### config.mk
export PLATFORM = ihp-sg13g2
export DESIGN_NAME = timer
export DESIGN_NICKNAME = d
export VERILOG_FILES = /design/src/rtl/timer_pkg.sv /design/src/rtl/timer_counter.sv /design/src/rtl/timer.sv
export SDC_FILE = /design/constraint.sdc
export NUM_CORES = 1
export LEC_CHECK = 0
export BUFFER_PORTS_ARGS = -buffer_cell sg13g2_buf_1
export CELL_PAD_IN_SITES_DETAIL_PLACEMENT = 0
export CELL_PAD_IN_SITES_GLOBAL_PLACEMENT = 1
export CORE_AREA = 20 20 83 86
export DETAILED_ROUTE_END_ITERATION = 10
export DIE_AREA = 0 0 103 106
export PLACE_DENSITY_LB_ADDON = 0.1
export SLEW_MARGIN = 10
export SYNTH_ARGS = -nofsm -noshare
export SYNTH_HDL_FRONTEND = slang
export SYNTH_SLANG_ARGS = --single-unit
### constraint.sdc
create_clock -name clk -period 0.9 [get_ports clk]
set_clock_uncertainty 0.05 [all_clocks]
set_input_delay 0.135 -clock clk [delete_from_list [all_inputs] [get_ports clk]]
set_output_delay 0.135 -clock clk [all_outputs]
set_load 0.005 [all_outputs]
### src/rtl/timer_pkg.sv
// Shared types and helpers for the timer block: FSM state encoding and the
// counter width calculation used by both the top and the counter sub-module.
package timer_pkg;

    typedef enum logic [1:0] {
        IDLE = 2'd0,
        BOOT = 2'd1,
        RUN  = 2'd2
    } state_t;

    // Counter must hold the larger of the cold-boot length and the frame length.
    function automatic int cnt_width(input int cold, input int full);
        int m;
        m = (cold > full) ? cold : full;
        return $clog2(m + 1);
    endfunction

endpackage

### src/rtl/timer_counter.sv
// Up-counter for the timer: synchronous clear, load-to-1 and increment, with
// a terminal-count compare against a caller-supplied limit. The combinational
// next value is exported so the owner can register outputs derived from it.
module timer_counter #(
    parameter int W = 5
) (
    input  logic         clk,
    input  logic         clear,
    input  logic         load_one,
    input  logic         inc,
    input  logic [W-1:0] limit,
    output logic [W-1:0] count_next,
    output logic         at_limit
);

    logic [W-1:0] count;

    // Next-value selection: clear wins over load, load wins over increment.
    always_comb begin
        count_next = count;
        if (clear) begin
            count_next = '0;
        end else if (load_one) begin
            count_next = W'(1);
        end else if (inc) begin
            count_next = count + W'(1);
        end
    end

    // Count register; reset arrives through the clear input.
    always_ff @(posedge clk) begin
        count <= count_next;
    end

    assign at_limit = (count == limit);

endmodule

### src/rtl/timer.sv
// Enable-gated periodic waveform generator: after en rises, o stays low for
// COLD_BOOT_CYCLE cycles, then repeats a frame of FULL_CYCLE cycles whose first
// OUTPUT_UP_PERIOD cycles are high. Dropping en restarts from a full cold boot.
// Optional build macro TIMER_PERIOD_COUNT_EN adds a saturating 16-bit count of
// completed RUN frames on period_cnt.
module timer
    import timer_pkg::*;
#(
    parameter int COLD_BOOT_CYCLE  = 20,
    parameter int FULL_CYCLE       = 23,
    parameter int OUTPUT_UP_PERIOD = 16
) (
    input  logic        clk,
    input  logic        rst,
    input  logic        en,
    output logic        o
`ifdef TIMER_PERIOD_COUNT_EN
    ,
    output logic [15:0] period_cnt
`endif
);

    localparam int W = cnt_width(COLD_BOOT_CYCLE, FULL_CYCLE);
    localparam logic [W-1:0] C_W = W'(COLD_BOOT_CYCLE);
    localparam logic [W-1:0] F_W = W'(FULL_CYCLE);
    localparam logic [W-1:0] U_W = W'(OUTPUT_UP_PERIOD);

    if ((FULL_CYCLE <= OUTPUT_UP_PERIOD) || (OUTPUT_UP_PERIOD < 1) || (COLD_BOOT_CYCLE < 0)) begin : g_bad_params
        $error("timer: illegal parameters (need FULL_CYCLE > OUTPUT_UP_PERIOD >= 1, COLD_BOOT_CYCLE >= 0)");
    end

    state_t       state;
    state_t       state_next;
    logic         cnt_clear;
    logic         cnt_load;
    logic         cnt_inc;
    logic [W-1:0] limit;
    logic [W-1:0] count_next;
    logic         at_limit;
    logic         o_next;

    // The counter ends a BOOT phase at the cold-boot length and a frame at the frame length.
    assign limit = (state == RUN) ? F_W : C_W;

    timer_counter #(
        .W(W)
    ) u_counter (
        .clk       (clk),
        .clear     (cnt_clear),
        .load_one  (cnt_load),
        .inc       (cnt_inc),
        .limit     (limit),
        .count_next(count_next),
        .at_limit  (at_limit)
    );

    // Next-state and counter commands; reset and a low enable both fall back to IDLE.
    always_comb begin
        state_next = state;
        cnt_clear  = 1'b0;
        cnt_load   = 1'b0;
        cnt_inc    = 1'b0;
        if (!rst) begin
            state_next = IDLE;
            cnt_clear  = 1'b1;
        end else begin
            case (state)
                IDLE: begin
                    if (en) begin
                        cnt_load   = 1'b1;
                        state_next = (COLD_BOOT_CYCLE == 0) ? RUN : BOOT;
                    end else begin
                        cnt_clear = 1'b1;
                    end
                end
                BOOT: begin
                    if (!en) begin
                        state_next = IDLE;
                        cnt_clear  = 1'b1;
                    end else if (at_limit) begin
                        state_next = RUN;
                        cnt_load   = 1'b1;
                    end else begin
                        cnt_inc = 1'b1;
                    end
                end
                RUN: begin
                    if (!en) begin
                        state_next = IDLE;
                        cnt_clear  = 1'b1;
                    end else if (at_limit) begin
                        cnt_load = 1'b1;
                    end else begin
                        cnt_inc = 1'b1;
                    end
                end
                default: begin
                    state_next = IDLE;
                    cnt_clear  = 1'b1;
                end
            endcase
        end
    end

    // Output is high for the leading part of each frame, judged on the counter value being loaded.
    assign o_next = (state_next == RUN) && (count_next <= U_W);

    // State and output registers.
    always_ff @(posedge clk) begin
        if (!rst) begin
            state <= IDLE;
            o     <= 1'b0;
        end else begin
            state <= state_next;
            o     <= o_next;
        end
    end

`ifdef TIMER_PERIOD_COUNT_EN
    logic frame_wrap;

    assign frame_wrap = rst && en && (state == RUN) && at_limit;

    // Completed-frame counter: saturates, and clears whenever the FSM heads back to IDLE.
    always_ff @(posedge clk) begin
        if (!rst || (state_next == IDLE)) begin
            period_cnt <= 16'd0;
        end else if (frame_wrap && (period_cnt != 16'hFFFF)) begin
            period_cnt <= period_cnt + 16'd1;
        end
    end
`endif

endmodule

==> impl_results.md, run 1 <==
* RSZ-0062 raised after global routing: no
* Setup CP Type: reg -> reg
* MaxCap Viol Count at 0
* Distinct cells, synth at 21
* Worst setup EP type: flip-flop
* TritonRoute pass-1 iters at 3
* Slew HR at 94.55%
* CTS tree: built
* Area grow syn2layout at 21.78%
* Syn avg cell area at 17.22 sq um
* Ys flop type: dfrbpq_1
* CP peak stage delay at 210 ps
* R2r setup slk at 70 ps
* RR Endpoint: o$_SDFF_PN0_
* Mapped cell area at roughly 770 sq um
* Slowest cell on crit path: dfrbpq_1
* P_leak at approximately 180 nW
* Placed Cells at between 60 and 70
* Worst-margin pin slew at 136.7 ps
* Max Fclk at between 1000 and 1500 MHz
* Flops & latches, synth at 8
* Nets at 70
* GPL Wtd Cong at 0.4531
* Sequence of cells on the critical path: nand2_1 -> or3_1 -> a221oi_1
* Worst-skew pair later-pin latency at about 150 ps
* Post-DP HPWL at 1035 um
* Gate Count Post-Synth at between 40 and 50
* CTS root buf: buf_2
* Routed Antenna Nets at 0
* Commonest non-fill, non-tap cell in the layout: buf_1
* Reg-to-Reg Start: u_counter.count[2]$_DFF_P_
* Outcome: complete, no violations
* Final hold slack at approximately 210 ps
* Post-Route Utilization at 25.00%
* Final wirelength at 1285 um
* Compound-gate portion of the synthesized area at 11.71%
* CP startpoint kind: flip-flop
* DR iter-0 viols at 12
* GRT overflow at 0
* Die height at between 100 and 150 um
* Routed WL per cell at 19.77 um
* Initial antenna violation count at 0
* Register area share after synthesis at approximately half
* Die ar. at 0.01092 sq mm
* Crit path time final at approximately 830 ps
* Final Hold Vio Count at 0
* Worst Setup SP: u_counter.count[2]$_DFF_P_
* Crit Path Max Fanout at 5
* # setup viols final at 0
* Row count at 16
* Fin cells at 65
* Main combinational cell family by area after synthesis: simple AND/OR/NAND/NOR gates
* Die width at between 100 and 150 um
* Post-route setup slack at approximately 70 ps
* Drt drc at 0
* Num ports at 4
* CTS H-tree lvls at 1
* Pin count of the biggest net entering global routing at 7
* TAP cells at 0
* Clock Pin Slew Worst Setup and Hold Paths at 50 ps
* Peak supply drop at 2.285 mV
* Place WS at -9.036 ps
* Simple-Gate Fraction of Synth Area at between 30% and 40%
* Vias at 359
* Fraction of layout cells with a size suffix above 1 at approximately 17%
* Vias in the first global route at 369
* Post-synthesis mux area share at 0%
* Initial Util at 20.53%
* Most frequent cells in the layout: buf_1, tiehi, dfrbpq_1
* Total power at 672.8 uW
* Max-fanout violation count at 0
* Critical Path End: o$_SDFF_PN0_
* TritonCTS buffer count at 3
* Max Slew Vio Count at 0
* # diodes at 0
* First-pass GRT wire length at 2080 um
* Syn. warnings at 1
* GRT Overall Usage at 1.859%
* CP required at 870 ps
* CTS Sinks at 8
* Worst Hold Class: in -> reg
* Power density relative to cell area at 713.1 mW/mm^2
* XOR/XNOR share of the synthesized area at 3.747%
* CTS max path bufs at 2
* Worst R2R Path Depth at 3
* Final Cycle Share at a little over 90%
* Port Buf Inserts at 3
* Core area at 0.003774 sq mm
* Data arrival, critical path at approximately 800 ps
* Routed vias/inst at ~5.5
* Hold buffers post-CTS at 0
==> sequential cells by signal, summed over array words and instances (netlist names) <==
| name | count |
|---|---|
| u_counter.count | 5 |
| state | 2 |
| o | 1 |
==> final cells by class <==
cell class | count | area [sq um]
fillers | 275 | 2830
flip-flops and latches | 8 | 395.5
multi-input cells | 35 | 382.8
repair buffers | 10 | 74.39
tie cells | 8 | 58.06
clock buffers | 3 | 27.22
inverters | 1 | 5.443
==> routing by layer <==
metal | vias up | GRT usage, % | wire length (um)
Metal3 | 4 | 2.600 | 500
Metal4 | 0 | 0 | 26
Metal1 | 199 | - | -
Metal2 | 156 | 5.241 | 757
Metal5 | - | 0 | 0
==> timing repair <==
item                       CTS  global route
resized for setup            2             3
setup endpoints to repair    3             2
setup buffers                0             0
==> logic make-up after synthesis <==
family / count (synthesis)
AND/OR/NAND/NOR: 25
AO/OA/AOI/OAI: 8
flip-flops: 8
XOR/XNOR: 2
buffers and inverters: 1
other: 1
==> worst max-delay path: cells and delay by family (launching register included) <==
family / cells / cell delay, ps
AOI/OAI and AO/OA: 1 / 120
and+or+nand+nor: 2 / 320
DFF: 1 / 210
==> cells in the mapped netlist, types with 2 or more instances <==
| cell type | number | share of area [%] |
|---|---|---|
| and3_1 | 2 | 3.3 |
| a21o_1 | 2 | 3.3 |
| nand2_1 | 2 | 1.9 |
| a221oi_1 | 2 | 3.7 |
| nor3_1 | 4 | 4.7 |
| o21ai_1 | 2 | 2.3 |
| nor2_1 | 4 | 3.7 |
| nand2b_1 | 6 | 7.0 |
| a21oi_1 | 2 | 2.3 |
| dfrbpq_1 | 8 | 51 |
==> how the worst min path moves through the flow <==
| stage | from | end | cells after the start | slack, ps |
|---|---|---|---|---|
| detailed placement | state[1]$_SDFF_PN0_ | state[1]$_SDFF_PN0_ | 2 | 280 |
| global placement | state[1]$_SDFF_PN0_ | state[1]$_SDFF_PN0_ | 2 | 270 |
| CTS | en | state[0]$_SDFF_PN0_ | 4 | 210 |
| finish | en | state[0]$_SDFF_PN0_ | 4 | 210 |
| global route | en | state[0]$_SDFF_PN0_ | 4 | 210 |
| floorplan | en | state[1]$_SDFF_PN0_ | 2 | 190 |
==> per-stage QoR <==
step                setup TNS (ps)  instance area, sq um
finish                           0                 943.5
global route                     0                 943.5
CTS                              0                 936.2
detailed placement          -17.03                 899.9
global placement            -76.32                 899.9
floorplan                        0                 825.6
==> where the power goes <==
part / internal, mW / switching [mW]
Clock: 0.0661 / 0.0829
Sequential: 0.487 / 0.00529
Combinational: 0.0133 / 0.0184
Power figures use the tool's default switching activity.
==> inputs of run 2 (changes only) <==
--- a/config.mk
+++ b/config.mk
@@ -15,4 +15,5 @@
 export SLEW_MARGIN = 10
 export SYNTH_ARGS = -nofsm -noshare
 export SYNTH_HDL_FRONTEND = slang
+export SYNTH_HIERARCHICAL = 1
 export SYNTH_SLANG_ARGS = --single-unit
==> run 2 against run 1 <==
Net effect: the run now ends with negative setup slack unresolved; area after synthesis increased by 2.8%; global-route usage increased by 0.30 points; die area unchanged; worst setup slack worse by 730 ps; synthesized cell count increased by 6.7%; fmax down 47%; combinational power increased by 68%; clock power up 10%; hold slack got worse by 77 ps; first-iteration DRC count grew 120%.
==> impl_results.md, run 2 <==
* Outcome: finished, violations left
* Violated checks: negative setup slack
* Hold endpoint: state[0]$_SDFF_PN0_
* CTS H-tree lvls at 1 (unchanged)
* Routed Antenna Nets at 0 (unchanged)
* Routed WL per cell at 16.24 um (-18%)
* Max-fanout violation count at 0 (unchanged)
* Post-DP HPWL at 999.2 um (-3.5%)
* CP startpoint kind: flip-flop
* Final Hold Vio Count at 0 (unchanged)
* Ys flop type: dfrbpq_1
* Reg-to-Reg Start: state[1]$_SDFF_PN0_
* First-pass GRT wire length at 2354 um (+13%)
* RR Endpoint: o$_SDFF_PN0_
* Final Cycle Share at 172.9% (+81 points)
* Register area share after synthesis at 49.20% (-1.4 points)
* Reg with most FFs: u_counter/count
* Worst Setup SP: state[1]$_SDFF_PN0_
* CTS tree: built
* Biggest regs: u_counter/count (5), state (2), o (1)
* Worst R2R Path Depth at 13 (+10)
* CTS Sinks at 8 (unchanged)
* TritonRoute pass-1 iters at 3 (unchanged)
* Flops & latches, synth at 8 (unchanged)
* Core area at 0.003774 sq mm (unchanged)
* Ranking of synthesized cells by area: dfrbpq_1, xnor2_1, xor2_1
* Syn avg cell area at 16.59 sq um (-3.6%)
* Vias at 375 (+4.5%)
* Top cell type by total area after synthesis: dfrbpq_1
* Die width at 103 um (unchanged)
* CP peak stage delay at 190 ps (-20 ps)
* Vias in the first global route at 412 (+12%)
* # setup viols final at 8 (+8)
* Cell with the most instances after synthesis: dfrbpq_1
* DR iter-0 viols at 26 (+14)
* Worst-skew pair later-pin latency at 160 ps (about the same)
* Synth cell count leaders: dfrbpq_1, nor2_1, nor2b_1, xnor2_1, xor2_1
* Data arrival, critical path at 1540 ps (+740 ps)
* TritonCTS buffer count at 3 (unchanged)
* Setup CP Type: reg -> reg
* Peak supply drop at 5.122 mV (+120%)
* Commonest non-fill, non-tap cell in the layout: buf_1
* Max FFs per register at 5 (unchanged)
* Slowest cell on crit path: dfrbpq_2
* Mapped cell area at 796.5 sq um (+2.8%)
* GRT Overall Usage at 2.158% (+0.30 points)
* Share of the synthesized area in the top cell type at 49.20% (-1.4 points)
* RSZ-0062 raised after global routing: yes
* Post-route setup slack at -656.3 ps (-726.4 ps)
* Die ar. at 0.01092 sq mm (unchanged)
* CTS root buf: buf_2
* Nets at 89 (+27%)
* Initial Util at 21.11% (+0.58 points)
* Clock Pin Slew Worst Setup and Hold Paths at 50 ps (about the same)
* Max Slew Vio Count at 0 (unchanged)
* Fraction of layout cells with a size suffix above 1 at 27.06% (+10 points)
* Hold Path Origin: rst
* Slew HR at 92.45% (-2.1 points)
* GPL Wtd Cong at 0.4531 (unchanged)
* Pin count of the biggest net entering global routing at 6 (-1)
* Area grow syn2layout at 44.65%
* Distinct cells, synth at 21 (unchanged)
* Gate Count Post-Synth at 48 (+6.7%)
* Die height at 106 um (unchanged)
* Fin cells at 85 (+31%)
* GRT overflow at 0 (unchanged)
* Hold buffers post-CTS at 0 (unchanged)
* CTS max path bufs at 2 (unchanged)
* Sequence of cells on the critical path: nor2b_2 -> xnor2_1 -> nand3_1 -> nor3_2 -> inv_1 -> o21ai_1 -> nor2_2 -> or2_2 -> a21oi_2 -> nor2_2 -> nor4_2 -> nor2b_1 -> nor3_2
* Drt drc at 0 (unchanged)
* Port Buf Inserts at 3 (unchanged)
* MaxCap Viol Count at 0 (unchanged)
* Syn. warnings at 4 (+3)
* Row count at 16 (unchanged)
* Hold Path Stages at 4 (unchanged)
* Placed Cells at 75 (+21%)
* Total power at 702.4 uW (+4.4%)
* CP required at 880 ps (about the same)
* Final wirelength at 1380 um (+7.4%)
* Max Fclk at 642.5 MHz (-47%)
* Post-Route Utilization at 30.53% (+5.5 points)
* Power density relative to cell area at 609.6 mW/mm^2 (-15%)
* Worst setup EP type: flip-flop
* Worst Hold Class: in -> reg
* Num ports at 4 (unchanged)
* Routed vias/inst at 4.412 (-20%)
* TAP cells at 0 (unchanged)
* Crit Path Max Fanout at 4 (-1)
* Most frequent cells in the layout: buf_1, tiehi, dfrbpq_1
* Initial antenna violation count at 0 (unchanged)
* Crit path time final at 1556 ps (+726.4 ps)
* Worst-margin pin slew at 189.3 ps (+52.64 ps)
* # diodes at 0 (unchanged)
* P_leak at 165.8 nW (-6.1%)
* R2r setup slk at -660 ps (-730 ps)
## run 2: changes by cell type after synthesis, moves of 2 or more
| cell | before | now |
|---|---|---|
| a221oi_1 | 2 | 0 |
| nor2b_1 | 0 | 4 |
| nand3_1 | 0 | 2 |
| nor2_1 | 4 | 6 |
| and3_1 | 2 | 0 |
| nand2b_1 | 6 | 0 |
| a21o_1 | 2 | 0 |
| xor2_1 | 1 | 4 |
| nor3_1 | 4 | 1 |
| xnor2_1 | 1 | 4 |
## run 2: what timing repair did
item | 4_1_cts | 5_1_grt
setup endpoints to repair | 8 | 8
pin swaps | 3 | 12
setup buffers | 10 | 3
resized for setup | 4 | 6
## run 2: kinds of logic (layout without fill, tap and decap cells)
group	count (synthesis)	count (layout)	synth area share (%)
xor+xnor	8	8	14.58
other cells	3	11	2.733
simple gates	21	21	24.60
compound gates	6	6	7.517
flops	8	8	49.20
buf+inv	2	31	1.367
## run 2: critical path: cells and delay by family, from the launching register on
kind,cells,cell delay (ps)
simple gates,9,890
flops,1,190
compound gates,2,130
xor+xnor,1,110
buf+inv,1,50
## run 2: cell type report
| cell class | count | area, sq um |
|---|---|---|
| Fill cell | 269 | 2622 |
| Multi-Input combinational cell | 35 | 433.6 |
| Sequential cell | 8 | 393.7 |
| Timing Repair Buffer | 25 | 199.6 |
| Tie cell | 11 | 79.83 |
| Clock buffer | 4 | 34.47 |
| Inverter | 2 | 10.89 |
## run 2: through the flow
stage / hold WS [ps] / worst slack [ps] / instance area (sq um) / TNS, ps
5_1_grt: 134.1 / -783.8 / 1152 / -4517
4_1_cts: 127.4 / -670.7 / 1147 / -3855
6_report: 133.7 / -656.3 / 1152 / -3660
3_3_place_gp: 298.8 / -668.3 / 1027 / -3331
2_1_floorplan: 166.2 / -486.7 / 889.1 / -1902
3_5_place_dp: 304.1 / -647.8 / 1027 / -3117
## run 2: how the worst max path moves through the flow
stage	slack, ps	endpoint	cells past startpoint
3_3_place_gp	-670	o$_SDFF_PN0_	12
3_5_place_dp	-650	o$_SDFF_PN0_	12
4_1_cts	-670	o$_SDFF_PN0_	14
6_report	-660	o$_SDFF_PN0_	13
2_1_floorplan	-490	o$_SDFF_PN0_	12
5_1_grt	-780	o$_SDFF_PN0_	13
## run 2: power breakdown
part | internal (mW) | switching [mW]
Sequential | 0.484 | 0.00165
Combinational | 0.0255 | 0.0277
Clock | 0.0785 | 0.0851
Total | 0.588 | 0.114
## run 2: routing by layer
layer   track usage, %  up-vias  routed length (um)
Metal5               0        -                   0
Metal4               0        0                   0
Metal3           2.502        0                 505
Metal2           6.805      149                 875
Metal1               -      226                   -
